`config.mk`:
```
export PLATFORM = asap7
export DESIGN_NAME = fft_chan_sched
export DESIGN_NICKNAME = d
export VERILOG_FILES = /design/src/rtl/fft_chan_sched.sv
export SDC_FILE = /design/constraint.sdc
export NUM_CORES = 1
export LEC_CHECK = 0
export ABC_AREA = 0
export ABC_CLOCK_PERIOD_IN_PS = 320
export BUFFER_PORTS_ARGS = -buffer_cell BUFx2_ASAP7_75t_R
export CORE_MARGIN = 1
export CORE_UTILIZATION = 35
export CORNER = TC
export DETAILED_ROUTE_END_ITERATION = 7
export PLACE_DENSITY_LB_ADDON = 0.3
export SYNTH_ARGS = -nofsm -noshare
export SYNTH_HDL_FRONTEND = slang
export SYNTH_SLANG_ARGS = --single-unit
```
`constraint.sdc`:
```
# times in ps, capacitances in fF
create_clock -name clk -period 320 [get_ports clk]
set_clock_uncertainty 10 [all_clocks]
set_input_delay 64 -clock clk [delete_from_list [all_inputs] [get_ports clk]]
set_output_delay 64 -clock clk [all_outputs]
set_load 3 [all_outputs]
```
`src/rtl/fft_chan_sched.sv`:
```
// rtl/fft_chan_sched.sv - round-robin scheduler sharing one FFT engine among NCH channels
module fft_chan_sched #(
  parameter int NCH   = 4,
  parameter int N     = 16,
  parameter int SIZE  = 4,
  parameter int TMO   = 1023,
  parameter int TMO_W = 10
) (
  input  logic            clk,
  input  logic            rst_n,
  input  logic [NCH-1:0]  req,
  input  logic [NCH-1:0]  src_valid,
  input  logic [NCH-1:0]  chan_ready,
  input  logic            fft_out_valid,
  input  logic            fft_done,
  output logic [NCH-1:0]  gnt,
  output logic [2:0]      ld_sel,
  output logic            ld_en,
  output logic [SIZE-1:0] ld_addr,
  output logic            fft_start,
  output logic            fft_en_out_data,
  output logic [NCH-1:0]  chan_out_valid,
  output logic [NCH-1:0]  ack,
  output logic            err_tmo,
  output logic            busy
);

  localparam logic [2:0] S_IDLE    = 3'd0;
  localparam logic [2:0] S_LOAD    = 3'd1;
  localparam logic [2:0] S_START   = 3'd2;
  localparam logic [2:0] S_RUN     = 3'd3;
  localparam logic [2:0] S_RELEASE = 3'd4;

  logic [2:0]       r_state;
  logic [2:0]       r_rr_ptr;
  logic [TMO_W-1:0] r_wd_cnt;
  logic [NCH-1:0]   r_gnt;
  logic [2:0]       r_ld_sel;
  logic [SIZE-1:0]  r_ld_addr;
  logic             r_err_tmo;

  logic             w_found;
  logic [2:0]       w_win;
  logic             w_ld_en;

  // First requester at or after rr_ptr, scanning upward with wrap.
  always_comb begin
    int j;
    w_found = 1'b0;
    w_win   = '0;
    j       = 0;
    for (int i = 0; i < NCH; i++) begin
      j = int'(r_rr_ptr) + i;
      if (j >= NCH) j = j - NCH;
      if (!w_found && req[j]) begin
        w_found = 1'b1;
        w_win   = 3'(j);
      end
    end
  end

  // gnt is one-hot, so masking with it selects the granted channel's bit.
  assign w_ld_en = (r_state == S_LOAD) && |(src_valid & r_gnt);

  always_ff @(posedge clk or negedge rst_n) begin
    if (!rst_n) begin
      r_state   <= S_IDLE;
      r_rr_ptr  <= '0;
      r_wd_cnt  <= '0;
      r_gnt     <= '0;
      r_ld_sel  <= '0;
      r_ld_addr <= '0;
      r_err_tmo <= 1'b0;
    end else begin
      case (r_state)
        S_IDLE: begin
          if (w_found) begin
            r_gnt     <= {{(NCH-1){1'b0}}, 1'b1} << w_win;
            r_ld_sel  <= w_win;
            r_ld_addr <= '0;
            r_state   <= S_LOAD;
          end
        end
        S_LOAD: begin
          if (w_ld_en) begin
            r_ld_addr <= r_ld_addr + 1'b1;
            if (r_ld_addr == SIZE'(N - 1)) r_state <= S_START;
          end
        end
        S_START: begin
          r_wd_cnt <= '0;
          r_state  <= S_RUN;
        end
        S_RUN: begin
          r_wd_cnt <= r_wd_cnt + 1'b1;
          if (fft_done) begin
            r_state <= S_RELEASE;
          end else if (r_wd_cnt == TMO_W'(TMO)) begin
            r_err_tmo <= 1'b1;
            r_state   <= S_RELEASE;
          end
        end
        S_RELEASE: begin
          r_gnt    <= '0;
          r_rr_ptr <= (r_ld_sel == 3'(NCH - 1)) ? 3'd0 : r_ld_sel + 3'd1;
          r_state  <= S_IDLE;
        end
        default: r_state <= S_IDLE;
      endcase
    end
  end

  assign gnt             = r_gnt;
  assign ld_sel          = r_ld_sel;
  assign ld_en           = w_ld_en;
  assign ld_addr         = r_ld_addr;
  assign fft_start       = (r_state == S_START);
  assign fft_en_out_data = (r_state == S_RUN) && |(chan_ready & r_gnt);
  assign chan_out_valid  = (r_state == S_RUN) ? (r_gnt & {NCH{fft_out_valid}}) : '0;
  assign ack             = (r_state == S_RELEASE) ? r_gnt : '0;
  assign err_tmo         = r_err_tmo;
  assign busy            = (r_state != S_IDLE);

endmodule

```
`asap7_excerpts/config.mk`:
```
# From asap7/config.mk (excerpt)
# The design's config.mk overrides what is set with ?=.
export DONT_USE_CELLS          = *x1p*_ASAP7* *xp*_ASAP7*
export DONT_USE_CELLS          += SDF* ICG*
export IO_PLACER_H             ?= M4
export IO_PLACER_V             ?= M5
export MIN_ROUTING_LAYER       ?= M2
export MIN_CLK_ROUTING_LAYER   ?= M4
export MAX_ROUTING_LAYER       ?= M7
```
`asap7_excerpts/tech.lef`:
```
# From asap7/lef/asap7_tech_1x_201209.lef (excerpt)
LAYER M2
  TYPE ROUTING ;
  DIRECTION HORIZONTAL ;
  WIDTH 0.018 ;
  PITCH 0.045 0.036 ;
END M2
LAYER M3
  TYPE ROUTING ;
  DIRECTION VERTICAL ;
  PITCH 0.036 ;
  WIDTH 0.018 ;
END M3
LAYER M4
  TYPE ROUTING ;
  DIRECTION HORIZONTAL ;
  PITCH 0.048 ;
  WIDTH 0.024 ;
END M4
LAYER M5
  TYPE ROUTING ;
  DIRECTION VERTICAL ;
  PITCH 0.048 ;
  WIDTH 0.024 ;
END M5
LAYER M6
  TYPE ROUTING ;
  DIRECTION HORIZONTAL ;
  PITCH 0.064 ;
  WIDTH 0.032 ;
END M6
LAYER M7
  TYPE ROUTING ;
  DIRECTION VERTICAL ;
  PITCH 0.064 ;
  WIDTH 0.032 ;
  TYPE ROUTING ;
  DIRECTION VERTICAL ;
END M7
# From asap7/lef/asap7sc7p5t_28_R_1x_220121a.lef (excerpt)
SITE asap7sc7p5t
  CLASS CORE ;
  SIZE 0.054 BY 0.270 ;
END asap7sc7p5t
```
`asap7_excerpts/setRC.tcl`:
```
# From asap7/setRC.tcl (excerpt)
# Resistance in kohm and capacitance in fF, per um of wire. Final timing uses extracted values instead.
set_layer_rc -layer M2 -resistance 4.62311E-02 -capacitance 1.84542E-01
set_layer_rc -layer M3 -resistance 3.63251E-02 -capacitance 1.53955E-01
set_layer_rc -layer M4 -resistance 2.03083E-02 -capacitance 1.89434E-01
set_layer_rc -layer M5 -resistance 1.93005E-02 -capacitance 1.71593E-01
set_layer_rc -layer M6 -resistance 1.18619E-02 -capacitance 1.76146E-01
set_layer_rc -layer M7 -resistance 1.25311E-02 -capacitance 1.47030E-01
set_wire_rc -signal -resistance 3.23151E-02 -capacitance 1.73323E-01
set_wire_rc -clock -resistance 5.13971E-02 -capacitance 1.44549E-01
```
`asap7_excerpts/cells.lib`:
```
/* An excerpt, not the whole library; the values are those that the flow read. It holds, for a
   selection of cell families, the type with the most total area after synthesis (run 1). It also
   covers part of the worst setup path after synthesis (run 1). Delay tables are given for some arcs
   of that path, cut to the rows and columns near its slews and loads. Units and nominal conditions,
   the same in each file, are given once. Other cells, attributes and tables are omitted. */
/* asap7/lib/NLDM/asap7sc7p5t_AO_RVT_TT_nldm_211120.lib.gz */
library (asap7sc7p5t_AO_RVT_TT_nldm_211120) {
  delay_model : table_lookup;
  capacitive_load_unit (1,ff);
  leakage_power_unit : "1pW";
  time_unit : "1ps";
  voltage_unit : "1V";
  nom_temperature : 25;
  nom_voltage : 0.7;
  operating_conditions (PVT_0P7V_25C) {
    process : 1;
    temperature : 25;
    voltage : 0.7;
  }
  lu_table_template (delay_template_7x7_x1) {
    variable_1 : input_net_transition;
    variable_2 : total_output_net_capacitance;
  }
  cell (AO21x1_ASAP7_75t_R) {
    area : 0.08748;
    leakage_power () {
      value : 121.333;
    }
    pin (Y) {
      direction : output;
      function : "(A1 * A2) + (B)";
      max_capacitance : 46.08;
      timing () {
        related_pin : "A1";
        timing_sense : positive_unate;
        timing_type : combinational;
        cell_fall (delay_template_7x7_x1) {
          index_1 ("10, 20, 40");
          index_2 ("0.72, 1.44");
          values ( \
            "21.1685, 24.2102", \
            "24.4273, 27.4572", \
            "29.9196, 33.0527" \
          );
        }
      }
    }
    pin (A1) {
      direction : input;
      capacitance : 0.556025;
    }
    pin (A2) {
      direction : input;
      capacitance : 0.57002;
    }
    pin (B) {
      direction : input;
      capacitance : 0.570737;
    }
  }
}
/* asap7/lib/NLDM/asap7sc7p5t_INVBUF_RVT_TT_nldm_220122.lib.gz */
library (asap7sc7p5t_INVBUF_RVT_TT_nldm_211120) {
  cell (INVx1_ASAP7_75t_R) {
    area : 0.04374;
    leakage_power () {
      value : 51.1588;
    }
    pin (Y) {
      direction : output;
      function : "!A";
      max_capacitance : 46.08;
    }
    pin (A) {
      direction : input;
      capacitance : 0.619928;
    }
  }
}
/* asap7/lib/NLDM/asap7sc7p5t_OA_RVT_TT_nldm_211120.lib.gz */
library (asap7sc7p5t_OA_RVT_TT_nldm_211120) {
  cell (OA21x2_ASAP7_75t_R) {
    area : 0.10206;
    leakage_power () {
      value : 177.822;
    }
    pin (Y) {
      direction : output;
      function : "(A1 * B) + (A2 * B)";
      max_capacitance : 92.16;
    }
    pin (A1) {
      direction : input;
      capacitance : 0.554684;
    }
    pin (A2) {
      direction : input;
      capacitance : 0.584891;
    }
    pin (B) {
      direction : input;
      capacitance : 0.572654;
    }
  }
}
/* asap7/lib/NLDM/asap7sc7p5t_SEQ_RVT_TT_nldm_220123.lib */
library (asap7sc7p5t_SEQ_RVT_TT_nldm_220123) {
  lu_table_template (delay_template_7x7) {
    variable_1 : input_net_transition;
    variable_2 : total_output_net_capacitance;
  }
  cell (DFFASRHQNx1_ASAP7_75t_R) {
    area : 0.37908;
    leakage_power () {
      value : 288.555;
    }
    pin (QN) {
      direction : output;
      function : "IQN";
      max_capacitance : 46.08;
      timing () {
        related_pin : "CLK";
        timing_sense : non_unate;
        timing_type : rising_edge;
        cell_fall (delay_template_7x7) {
          index_1 ("5, 10");
          index_2 ("2.88, 5.76, 11.52");
          values ( \
            "67.2161, 80.6453, 102.26", \
            "68.9454, 82.3745, 103.994" \
          );
        }
      }
    }
    pin (CLK) {
      direction : input;
      capacitance : 0.462899;
    }
    pin (D) {
      direction : input;
      capacitance : 0.561679;
    }
    pin (RESETN) {
      direction : input;
      capacitance : 0.73979;
    }
    pin (SETN) {
      direction : input;
      capacitance : 1.07945;
    }
    ff (IQN,IQNN) {
      clear : "!SETN";
      clocked_on : "CLK";
      next_state : "!D";
      preset : "!RESETN";
    }
  }
}
/* asap7/lib/NLDM/asap7sc7p5t_SIMPLE_RVT_TT_nldm_211120.lib.gz */
library (asap7sc7p5t_SIMPLE_RVT_TT_nldm_211120) {
  lu_table_template (delay_template_7x7_x1) {
    variable_1 : input_net_transition;
    variable_2 : total_output_net_capacitance;
  }
  cell (OR3x1_ASAP7_75t_R) {
    area : 0.08748;
    pin (Y) {
      direction : output;
      function : "(A) + (B) + (C)";
      max_capacitance : 46.08;
      timing () {
        related_pin : "C";
        timing_sense : positive_unate;
        timing_type : combinational;
        cell_fall (delay_template_7x7_x1) {
          index_1 ("20, 40");
          index_2 ("1.44, 2.88, 5.76");
          values ( \
            "34.7543, 40.6799, 50.9759", \
            "38.4776, 44.4442, 54.7112" \
          );
        }
      }
    }
    pin (A) {
      direction : input;
      capacitance : 0.591509;
    }
    pin (B) {
      direction : input;
      capacitance : 0.553062;
    }
    pin (C) {
      direction : input;
      capacitance : 0.553348;
    }
  }
  cell (OR4x1_ASAP7_75t_R) {
    area : 0.10206;
    pin (Y) {
      direction : output;
      function : "(A) + (B) + (C) + (D)";
      max_capacitance : 46.08;
      timing () {
        related_pin : "B";
        timing_sense : positive_unate;
        timing_type : combinational;
        cell_fall (delay_template_7x7_x1) {
          index_1 ("40, 80");
          index_2 ("2.88, 5.76");
          values ( \
            "52.866, 63.899", \
            "60.4896, 71.8317" \
          );
        }
      }
    }
    pin (A) {
      direction : input;
      capacitance : 0.596175;
    }
    pin (B) {
      direction : input;
      capacitance : 0.551855;
    }
    pin (C) {
      direction : input;
      capacitance : 0.547777;
    }
    pin (D) {
      direction : input;
      capacitance : 0.567232;
    }
  }
}
```
### Word level (Yosys, flattened, before mapping)

Index checks and enable logic that the tools add are counted.

| storage, ports and cells | value |
|---|---|
| input port bits | 16 |
| register bits after elaboration | 28 |
| output and inout bits | 24 |
| word-level logic and storage cells | 100 |

| operators by class | value |
|---|---|
| reductions and logical operators | 20 |
| shift operators | 1 |
| magnitude comparators | 8 |
| muxes and demuxes | 39 |
| equal/unequal tests | 11 |
| $add $sub $neg | 10 |
| bitwise gates (word level) | 4 |

Operators by type and width:

| cell | number |
|---|---|
| $lt A32 B4 Y1 const B | 4 |
| $mux W32 | 4 |
| $mux W3 | 10 |
| $mux W4 | 5 |
| $pmux W10 S2 | 1 |
| $pmux W4 S2 | 2 |
| $sub A4 B3 Y5 const B | 3 |
| $and A4 B4 Y4 | 3 |
| $ge A4 B3 Y1 const B | 3 |
| $mux W1 | 12 |
| $pmux W3 S4 | 1 |
| $add A10 B1 Y10 const B | 1 |
| $eq A10 B10 Y1 const B | 1 |
| $eq A3 B2 Y1 const B | 3 |
| $add A3 B2 Y4 const B | 2 |
| $bmux W1 S2 | 4 |
| $reduce_or A4 Y1 | 2 |
| $reduce_and A3 Y1 | 2 |
| $reduce_bool A2 Y1 | 3 |
| $logic_and A1 B1 Y1 | 5 |
| $add A3 B1 Y4 const B | 1 |
| $add A4 B1 Y4 const B | 1 |
| $eq A4 B4 Y1 const B | 1 |
| $ne A2 B2 Y1 const B | 2 |
| other kinds (14) | 17 |

### Logic depth before layout (Yosys ltp)

Gate-level depths: netlist (run 1).

| depth | value |
|---|---|
| depth after elaboration | 18 |
| mapped depth | 7 |

### Least setup slack after synthesis (run 1)

Ideal clock, no wire load.

| timing path | value |
|---|---|
| path type | register -> register |
| start point | register r_wd_cnt[1] |
| end point | register r_state[0] |
| slack | 25.0 ps |
| required time | 301.5 ps |
| buffers on the path | 0 |
| arrival | 276.5 ps |
| setup time | 8.5 ps |
| cell stages (with the launch flop) | 6 |
| cells stage by stage | DFFASRHQNx1 -> OR4x1 -> OR5x1 -> OR3x1 -> AO21x1 -> AO22x2 |

| between the ends | value |
|---|---|
| longest elaborated chain between the ends | 3 |

Ends and longest elaborated chain:

| element | RTL line | RTL |
|---|---|---|
| from (decl) | 36 | `logic [TMO_W-1:0] r_wd_cnt;` |
| from (signal assigned) | 95 | `r_wd_cnt <= r_wd_cnt + 1'b1;` |
| $eq A10 B10 Y1 | 98 | `end else if (r_wd_cnt == TMO_W'(TMO)) begin` |
| $ne A3 B3 Y1 (no source line) | -- |  |
| $reduce_and A4 Y1 (no source line) | -- |  |
| to (signal assigned) | 97 | `r_state <= S_RELEASE;` |
| to (signal assigned) | 100 | `r_state <= S_RELEASE;` |
| to (signal assigned) | 106 | `r_state <= S_IDLE;` |
| to (decl) | 34 | `logic [2:0] r_state;` |

No other way between the ends.
A chain may end at the register's enable or synchronous reset.

### Final worst setup path (run 1)

| timing path | value |
|---|---|
| start point | register r_state[0] |
| end point | output port chan_out_valid[1] |

| between the ends | value |
|---|---|
| longest elaborated chain between the ends | 2 |

Ends and longest elaborated chain:

| element | RTL line | RTL |
|---|---|---|
| from (signal assigned) | 67 | `r_state <= S_IDLE;` |
| from (signal assigned) | 81 | `r_state <= S_LOAD;` |
| from (signal assigned) | 87 | `if (r_ld_addr == SIZE'(N - 1)) r_state <= S_START;` |
| $eq A3 B2 Y1 | 119 | `assign chan_out_valid = (r_state == S_RUN) ? (r_gnt & {NCH{fft_out_valid}}) : '0;` |
| $mux W4 | 119 |  |
| to (decl) | 22 | `output logic [NCH-1:0] chan_out_valid,` |

No other way between the ends.

### Cells and area after synthesis (run 1), for the excerpt's cell types

Cells by type:

| library cell | number | area of all instances (um2) |
|---|---|---|
| DFFASRHQNx1 | 28 | 10.614 |
| AO21x1 | 19 | 1.662 |
| OA21x2 | 16 | 1.633 |
| INVx1 | 28 | 1.225 |
| OR3x1 | 9 | 0.787 |
| OR4x1 | 4 | 0.408 |
| types not in the excerpt (20) | 81 | 8.471 |
| total | 185 | 24.801 |

### Cell delays on the worst setup path before layout (run 1)

Ideal clock, no wire load.

| start of the path | value |
|---|---|
| path type | register -> register |
| launch clock arrival | 0.0 ps |

Arc by arc:

| library cell | arc | edge in and out | slew at the input (ps) | load capacitance (fF) | cell delay (ps) | output arrival (ps) |
|---|---|---|---|---|---|---|
| DFFASRHQNx1 | CLK to QN | rise to fall | 0.0 | 3.86 | 70.1 | 70.1 |
| OR4x1 | B to Y | fall to fall | 44.4 | 4.13 | 58.5 | 128.6 |
| OR5x1 | E to Y | fall to fall | 37.0 | 2.59 | 61.5 | 190.1 |
| OR3x1 | C to Y | fall to fall | 29.8 | 1.71 | 37.7 | 227.8 |
| AO21x1 | A1 to Y | fall to fall | 19.1 | 0.54 | 23.4 | 251.2 |
| AO22x2 | B1 to Y | fall to fall | 9.5 | 0.56 | 25.3 | 276.5 |

| end of the path | value |
|---|---|
| arrival | 276.5 ps |
| required time | 301.5 ps |
| slack | 25.0 ps |

==> results of run 1 <==
## registers in the layout, indices dropped and copies added (netlist names)
signal,flops
r_wd_cnt,10
gnt,4
ld_addr,4
ld_sel,3
r_rr_ptr,3
r_state,3
err_tmo,1
## report_power, final
group | total (W) | internal [W] | switching [W]
Clock | 0.0000512 | 0.0000202 | 0.0000310
Combinational | 0.000205 | 0.0000970 | 0.000107
Sequential | 0.000123 | 0.000102 | 0.0000210
Total | 0.000378 | 0.000219 | 0.000159
## timing repair
| action | CTS | global route |
|---|---|---|
| setup buffers | 7 | 3 |
| pin swaps | 0 | 6 |
| setup endpoints to repair | 10 | 10 |
| cloned | 0 | 0 |
| resized for setup | 7 | 14 |
## cell families (layout without fill, tap and decap cells)
| logic type | Yosys count | after routing | share of synthesized area (%) |
|---|---|---|---|
| AND/OR/NAND/NOR | 54 | 54 | 19.5 |
| XOR/XNOR | 1 | 1 | 0.647 |
| AO/OA/AOI/OAI | 67 | 67 | 29.9 |
| other | 1 | 28 | 0.176 |
| flip-flops | 28 | 28 | 42.8 |
| buffers and inverters | 34 | 93 | 7.00 |
## synth_stat cells
cell type	number
AOI21x1	1
OAI22x1	4
AO22x1	7
NAND2x1	7
AO22x2	1
DFFASRHQNx1	28
AO32x1	2
BUFx6f	1
AO21x1	19
OA21x2	16
TIEHIx1	1
NOR2x1	11
AND3x1	12
OA211x2	2
OR4x1	4
BUFx2	5
AND2x2	2
XOR2x2	1
OAI21x1	13
AO221x1	1
INVx1	28
AND4x1	2
OR3x1	9
OA31x2	1
OR2x2	6
OR5x1	1
## metal layers
metal | vias to the layer above | track usage, %
M1 | 787 | -
M2 | 1111 | 14.4
M3 | 113 | 12.3
M4 | 26 | 2.07
M5 | 0 | 1.65
M6 | 0 | 0
M7 | - | 0
## worst min path at each step
stage	start	to	slack, ps	cells past startpoint
floorplan	rst_n	err_tmo	33	0
global placement	gnt[1]	gnt[1]	52	1
detailed placement	gnt[0]	gnt[0]	53	1
CTS	rst_n	r_wd_cnt[0]	12	1
global route	rst_n	r_wd_cnt[0]	13	1
finish	rst_n	r_wd_cnt[0]	10	1
## area by class of cell
cell class,instances,area [um2]
Clock buffer,4,0.394
Fill cell,369,34.9
Inverter,28,1.28
Multi-Input combinational cell,122,12.7
Sequential cell,28,10.6
Tap cell,60,1.75
Tie cell,28,1.22
Timing Repair Buffer,61,4.97
## through the flow
step           cells  hold WS (ps)  setup TNS (ps)  instance area (um2)  setup WS [ps]
6_report         331          10.5               0                 32.9           4.79
5_1_grt          331          12.8           -8.89                 32.9          -3.63
4_1_cts          328          12.3               0                 32.3          0.729
3_5_place_dp     317          52.7               0                 31.1           37.2
3_3_place_gp     317          52.0               0                 31.1           39.4
2_1_floorplan    212          32.8               0                 26.0           25.0
## worst register-to-register path, stage by stage (launching register included)
cell and delay (ps):
DFFASRHQNx1 81, OR4x1 46, OR5x1 61, OR3x1 40, AO21x1 25, AO22x2 26
==> results.py, run 1 <==
metrics = {
    "grt": {
        "grt_pass1_vias": 1797,
        "track_usage_pct": 6.22,
        "grt_max_degree": 29,
        "grt_pass1_wl_um": 866,
        "grt.overflow.total": 0,
    },
    "routing": {
        "remaining_drc_errors": 0,
        "wl_m3_um": 277,
        "wl_m4_um": 48,
        "firstDrtPassIters": 3,
        "drt_wl_total_um": 556,
        "drt-initial-drc-count": 19,
        "wl_per_cell_um": 1.68,
        "detail-route-antenna-nets": 0,
        "top_layer": "M5",
        "viasPerCell": 6.15,
        "num_vias": 2037,
        "wl_m2_um": 210,
    },
    "sta": {
        "slew_headroom_pct": 60.1,
        "finalMaxSlewViolations": 0,
        "clock.fmax_mhz": 3170,
        "tightestPinTransition_ps": 128,
        "setup_viol": 0,
        "finalHoldViolations": 0,
        "finalCritPeriodShare_pct": 98.5,
        "rsz0062_at_grt": "yes",
        "fin_crit_ps": 315,
    },
    "floorplan": {
        "num_rows": 30,
        "dieArea_um2": 109,
        "die_w_um": 10.4,
        "floorplan.initialDensity_pct": 36.6,
        "ios": 40,
        "core_um2": 67.8,
        "dieHeight_um": 10.4,
    },
    "setup_path": {
        "critPathCapture": "chan_out_valid[1]",
        "arrival_ps": 241,
        "critPathMaxFanout": 8,
        "end_kind": "output port",
        "worst-path-buf-inv": 2,
        "crit_type": "flop to output port",
        "crit_cells": 4,
        "start_kind": "flop",
        "path_delay_family": "flip-flops",
        "slowest_stage": "DFFASRHQNx1",
        "r2r-end": "r_state[0]",
        "rr_worst_depth": 5,
        "worst_ep_required_time_ps": 246,
        "cpPeakStageDelay_ps": 76,
        "startpoint": "r_state[0]",
        "r2r_slack_ps": 38,
        "r2r_start": "r_wd_cnt[2]",
        "crit_path_cell_trace": "INVx2 -> AND3x4 -> AND3x1 -> BUFx3",
    },
    "cts": {
        "htreeDepth": 1,
        "cts_tree": "done",
        "clk_latency_ps": 54,
        "clockBufferDepth": 2,
        "clkTransAtPathRegs_ps": 50,
        "numCtsBuffers": 3,
        "cts_sinks": 28,
        "cts-root-buf": "BUFx2",
        "ctsHoldBuffers": 0,
    },
    "placed_design": {
        "gp_congestion": 0.558,
        "hpwl_um": 434,
        "portBuffers": 39,
    },
    "synth": {
        "ys_types": 26,
        "synth_top_area_share_pct": 42.8,
        "synthTopCellsByArea": "DFFASRHQNx1, AO21x1, OA21x2, OAI21x1, INVx1",
        "ys_ff_latch": 28,
        "yosysWarnings": 1,
        "synth_cells": 185,
        "yosysSeqAreaShare_pct": 42.8,
        "postSynthAreaPerCell_um2": 0.134,
        "synthesis.area_um2": 24.8,
        "synth_top_area_cell": "DFFASRHQNx1",
    },
    "power_and_ir_drop": {
        "p_total_w": 0.000378,
        "power.density_nw_per_um2": 11500,
        "ir_drop_uv": 2920,
        "p_leak_nw": 27.0,
    },
    "final_layout": {
        "drive_gt1_share_pct": 37.6,
        "nNetsFinal": 288,
        "layout_commonest_cell": "BUFx2",
        "area_growth_pct": 32.7,
        "antenna_cells": 0,
        "most-common-layout-cells": "BUFx2, BUFx3, DFFASRHQNx1, TIEHIx1, INVx1",
        "fin_util_pct": 48.5,
    },
    "outcome": {
        "run_status": "finished, final reports clean",
    },
    "run": {
        "drv_cap": 0,
    },
    "worst_hold_path": {
        "hold_class": "primary input to async pin",
    },
}
Note: power is estimated with default switching activity, not from simulation.
==> inputs of run 2 (changes only) <==
--- a/config.mk
+++ b/config.mk
@@ -6,13 +6,14 @@
 export NUM_CORES = 1
 export LEC_CHECK = 0
 export ABC_AREA = 0
-export ABC_CLOCK_PERIOD_IN_PS = 320
+export ABC_CLOCK_PERIOD_IN_PS = 332
 export BUFFER_PORTS_ARGS = -buffer_cell BUFx2_ASAP7_75t_R
 export CORE_MARGIN = 1
 export CORE_UTILIZATION = 35
 export CORNER = TC
 export DETAILED_ROUTE_END_ITERATION = 7
 export PLACE_DENSITY_LB_ADDON = 0.3
+export REMOVE_ABC_BUFFERS = 1
 export SYNTH_ARGS = -nofsm -noshare
 export SYNTH_HDL_FRONTEND = slang
 export SYNTH_SLANG_ARGS = --single-unit
==> constraint.sdc (replaced) <==
# times in ps, capacitances in fF
create_clock -name clk -period 332 [get_ports clk]
set_clock_uncertainty 10 [all_clocks]
set_input_delay 66.4 -clock clk [delete_from_list [all_inputs] [get_ports clk]]
set_output_delay 66.4 -clock clk [all_outputs]
set_load 3 [all_outputs]
==> run 2 against run 1 <==
Clock-buffer cell count unchanged. Die area unchanged. Sequential cell count unchanged. Critical path type unchanged. Setup slack improved by 3.2 ps. Utilization decreased by 0.17 points. Via count increased by 0.88%. Final cell count decreased by 0.30%. First-iteration DRC count increased by 130%. Highest routed layer unchanged. Clock power decreased by 3%. Power decreased by 4.0%. Combinational power decreased by 5%.
==> results.py, run 2 (synthesized netlist as in run 1, its figures left out) <==
metrics = {
    "floorplan": {
        "floorplan.initialDensity_pct": 36.6,
        "core_um2": 67.8,
        "die_w_um": 10.4,
        "dieHeight_um": 10.4,
        "dieArea_um2": 109,
        "ios": 40,
        "num_rows": 30,
    },
    "setup_path": {
        "arrival_ps": 248,
        "worst_ep_required_time_ps": 256,
        "r2r-end": "r_state[2]",
        "start_kind": "flop",
        "crit_type": "flop to output port",
        "startpoint": "r_state[1]",
        "critPathCapture": "ld_en",
        "critPathMaxFanout": 6,
        "rr_worst_depth": 5,
        "r2r_slack_ps": 31,
        "r2r_start": "r_wd_cnt[1]",
        "end_kind": "output port",
    },
    "routing": {
        "wl_m3_um": 245,
        "drt_wl_total_um": 534,
        "viasPerCell": 6.23,
        "firstDrtPassIters": 3,
        "remaining_drc_errors": 0,
        "wl_m4_um": 48,
        "detail-route-antenna-nets": 0,
        "num_vias": 2055,
        "wl_per_cell_um": 1.62,
        "wl_m2_um": 229,
        "drt-initial-drc-count": 43,
    },
    "placed_design": {
        "hpwl_um": 395,
        "portBuffers": 39,
        "gp_congestion": 0.536,
    },
    "sta": {
        "tightestPinTransition_ps": 126,
        "setup_viol": 0,
        "slew_headroom_pct": 60.8,
        "finalHoldViolations": 0,
        "finalSetupTns_ps": 0,
        "finalMaxSlewViolations": 0,
        "finalCritPeriodShare_pct": 97.6,
        "clock.fmax_mhz": 3090,
        "fin_crit_ps": 324,
        "rsz0062_at_grt": "no",
    },
    "grt": {
        "grt.overflow.total": 0,
        "grt_pass1_wl_um": 841,
        "track_usage_pct": 5.90,
        "grt_max_degree": 29,
        "grt_pass1_vias": 1785,
    },
    "outcome": {
        "run_status": "finished, final reports clean",
    },
    "cts": {
        "numCtsBuffers": 3,
        "htreeDepth": 1,
        "cts_tree": "done",
        "clk_latency_ps": 53,
        "ctsHoldBuffers": 0,
        "clockBufferDepth": 2,
        "cts-root-buf": "BUFx2",
        "cts_sinks": 28,
        "clkTransAtPathRegs_ps": 50,
    },
    "power_and_ir_drop": {
        "p_total_w": 0.000363,
        "ir_drop_uv": 2810,
        "power.density_nw_per_um2": 11100,
        "p_leak_nw": 26.6,
    },
    "final_layout": {
        "layout_commonest_cell": "BUFx2",
        "top_register": "r_wd_cnt",
        "area_growth_pct": 32.2,
        "largest_reg_flops": 10,
        "antenna_cells": 0,
        "most-common-layout-cells": "BUFx2, DFFASRHQNx1, TIEHIx1",
        "nNetsFinal": 287,
        "drive_gt1_share_pct": 37.4,
    },
    "worst_hold_path": {
        "hold_class": "primary input to async pin",
    },
    "run": {
        "drv_cap": 0,
    },
}
[run 2: changes by cell type in the layout (fill, tap and decap cells not counted), sizes merged]
cell  before  now
BUF       65   64
[run 2: layer usage]
metal / vias up / track usage [%] / part of all wire (%)
M1: 785 / - / -
M2: 1144 / 15.0 / 43
M3: 113 / 11.0 / 46
M4: 13 / 1.18 / 9.0
M5: 0 / 1.69 / 1.9
M6: 0 / 0 / 0
M7: - / 0 / 0
[run 2: worst min path at each step]
stage / end / cells past startpoint
5_1_grt: r_wd_cnt[6] / 1
4_1_cts: r_wd_cnt[6] / 1
3_5_place_dp: gnt[3] / 1
6_report: r_wd_cnt[6] / 1
3_3_place_gp: r_wd_cnt[5] / 1
2_1_floorplan: err_tmo / 0
[run 2: area by class of cell]
type | count | area [um2]
tie | 28 | 1.22
fill | 381 | 35.0
clock buffer | 4 | 0.394
timing repair buffer | 60 | 4.86
sequential | 28 | 10.6
inverter | 28 | 1.28
multi-input combinational | 122 | 12.7
tap | 60 | 1.75
[run 2: power by group]
part	switching, W	leakage, nW	total [W]	internal [W]
logic	0.000102	22.0	0.000194	0.0000915
clock network	0.0000302	0.443	0.0000497	0.0000195
registers	0.0000217	4.20	0.000120	0.0000979
[run 2: what timing repair did]
item                                    in CTS  in global routing
gates resized for setup                      6                 11
pin swaps                                    2                  3
endpoints found under the setup margin      10                 10
setup buffers                               11                  4
[run 2: metrics by stage]
stage	area (um2)	utilization (%)	hold slack, ps	std cells	setup slack [ps]
final	32.8	48.4	11.7	330	7.95
after global routing	32.8	48.4	16.3	330	0.0702
after CTS	32.1	47.4	16.3	326	0.00339
after detailed placement	30.6	45.1	54.0	311	40.3
after global placement	30.6	45.1	53.7	311	40.1
after floorplan	25.5	-	35.2	206	28.8
[run 2: worst max-delay path, stage by stage (launching register included)]
cell and delay (ps):
DFFASRHQNx1 77, BUFx3 26, AND3x4 33, OAI21x1 20, INVx2 18, BUFx6f 20
==> inputs of run 3 (changes only) <==
--- a/config.mk
+++ b/config.mk
@@ -9,7 +9,7 @@
 export ABC_CLOCK_PERIOD_IN_PS = 332
 export BUFFER_PORTS_ARGS = -buffer_cell BUFx2_ASAP7_75t_R
 export CORE_MARGIN = 1
-export CORE_UTILIZATION = 35
+export CORE_UTILIZATION = 30
 export CORNER = TC
 export DETAILED_ROUTE_END_ITERATION = 7
 export PLACE_DENSITY_LB_ADDON = 0.3
==> run 3 against run 2 <==
Non-clock buffer count is 4 lower. Highest routed layer unchanged. Critical path depth stayed put. Worst hold slack better by 2.5 ps. Largest cell class unchanged. Register-to-register slack better by 8 ps. Critical endpoint unchanged. Design area is 1.1% lower. Final cell count is 0.61% higher. Power is 4.1% lower. Routed wire length is 3.6% higher. Sequential power hardly changed. Via count is 4.8% lower.
==> results.py, run 3 (synthesized netlist as in run 1, its figures left out) <==
metrics = {
    "cts": {
        "cts_tree": "done",
        "numCtsBuffers": 3,
        "htreeDepth": 1,
        "clkTransAtPathRegs_ps": 50,
        "clk_latency_ps": 54,
        "cts_sinks": 28,
        "cts-root-buf": "BUFx2",
        "clockBufferDepth": 2,
        "ctsHoldBuffers": 0,
    },
    "grt": {
        "grt_pass1_wl_um": 900,
        "grt_max_degree": 29,
        "grt.overflow.total": 0,
        "grt_pass1_vias": 1914,
        "track_usage_pct": 5.64,
    },
    "final_layout": {
        "largest_reg_flops": 10,
        "n_fill_cell": 434,
        "antenna_cells": 0,
        "final_area_um2": 32.4,
        "final_cells": 332,
        "area_growth_pct": 30.7,
        "drive_gt1_share_pct": 36.5,
        "nNetsFinal": 283,
        "top_register": "r_wd_cnt",
        "most-common-layout-cells": "BUFx2, DFFASRHQNx1, TIEHIx1",
        "layout_commonest_cell": "BUFx2",
    },
    "placed_design": {
        "portBuffers": 39,
        "placed_cells_incl_taps": 318,
        "gp_congestion": 0.543,
        "placed_cell_area_um2": 30.9,
        "hpwl_um": 429,
    },
    "floorplan": {
        "num_rows": 33,
        "dieHeight_um": 11.1,
        "dieArea_um2": 123,
        "die_w_um": 11.1,
        "floorplan.initialDensity_pct": 30.9,
        "ios": 40,
        "core_um2": 80.4,
    },
    "routing": {
        "detail-route-antenna-nets": 0,
        "drt_wl_total_um": 553,
        "remaining_drc_errors": 0,
        "wl_per_cell_um": 1.67,
        "viasPerCell": 5.89,
        "firstDrtPassIters": 4,
        "drt-initial-drc-count": 46,
        "num_vias": 1957,
    },
    "setup_path": {
        "worst_ep_required_time_ps": 256,
        "end_kind": "output port",
        "crit_path_cell_trace": "BUFx3 -> AND3x4 -> OAI21x1 -> INVx2 -> BUFx6f",
        "cpPeakStageDelay_ps": 77,
        "arrival_ps": 244,
        "r2r_slack_ps": 38,
        "start_kind": "flop",
        "critPathMaxFanout": 6,
        "crit_type": "flop to output port",
        "slowest_stage": "DFFASRHQNx1",
    },
    "sta": {
        "finalMaxSlewViolations": 0,
        "fin_crit_ps": 320,
        "rsz0062_at_grt": "no",
        "clock.fmax_mhz": 3130,
        "finalSetupTns_ps": 0,
        "tightestPinTransition_ps": 129,
        "finalCritPeriodShare_pct": 96.4,
        "setup_viol": 0,
        "slew_headroom_pct": 59.8,
        "finalHoldViolations": 0,
    },
    "run": {
        "drv_cap": 0,
    },
    "power_and_ir_drop": {
        "p_total_w": 0.000348,
        "p_leak_nw": 25.5,
        "power.density_nw_per_um2": 10700,
        "ir_drop_uv": 2300,
    },
    "worst_hold_path": {
        "hold_class": "primary input to async pin",
    },
    "outcome": {
        "run_status": "finished, final reports clean",
    },
}
## run 3: cell count changes in the layout (fill, tap and decap cells not counted), sizes merged
cell / delta
BUF: -5
INV: +1
## run 3: layout make-up
type	instances	area [um2]	share of cell area (%)
Tie cell	28	1.22	3.78
Clock inverter	1	0.0729	0.225
Multi-Input combinational cell	122	12.7	39.1
Tap cell	66	1.92	5.94
Timing Repair Buffer	56	4.42	13.6
Clock buffer	3	0.219	0.674
Inverter	28	1.27	3.91
Sequential cell	28	10.6	32.7
## run 3: per-stage QoR
| step | hold WS (ps) | util [%] | worst slack, ps |
|---|---|---|---|
| 4_1_cts | 15.8 | 39.8 | -0.723 |
| 3_5_place_dp | 52.7 | 38.4 | 38.5 |
| 3_3_place_gp | 52.3 | 38.4 | 44.1 |
| 2_1_floorplan | 35.2 | - | 28.8 |
| 6_report | 14.2 | 40.4 | 12.1 |
| 5_1_grt | 14.9 | 40.4 | 0.835 |
## run 3: worst max-delay path: cells and delay by family, from the launching register on
kind	cells	cell delay, ps
DFF	1	77
buffers and inverters	3	62
and+or+nand+nor	1	32
AOI/OAI and AO/OA	1	18
## run 3: worst paths after layout
kind                              from     endpoint  cells past startpoint
min reg2reg                r_wd_cnt[5]  r_wd_cnt[5]                      1
min in group clk              fft_done   r_state[2]                      2
max                         r_state[2]        ld_en                      5
min                              rst_n  r_wd_cnt[2]                      1
max reg2reg                r_wd_cnt[2]   r_state[0]                      5
max in group asynchronous        rst_n    ld_sel[1]                      1
## run 3: where the power goes
part	leakage, nW	internal (W)	switching, W
logic	21.0	0.0000866	0.000102
registers	4.20	0.0000978	0.0000200
clock network	0.281	0.0000108	0.0000314
## run 3: timing repair
action | CTS | global route
pin swaps | 1 | 2
setup buffers | 7 | 3
gates resized for setup | 8 | 5
endpoints found under the setup margin | 9 | 11
endpoints found under the hold margin | 0 | 0
## run 3: layer usage
layer | up-vias | GRT usage, % | wire (um) | part of all wire [%]
M1 | 777 | - | - | -
M2 | 1078 | 13.1 | 217 | 39
M3 | 78 | 11.7 | 285 | 52
M4 | 24 | 1.61 | 38 | 6.9
M5 | 0 | 0.922 | 11 | 2.0
M6 | 0 | 0 | 0 | 0
M7 | - | 0 | 0 | 0
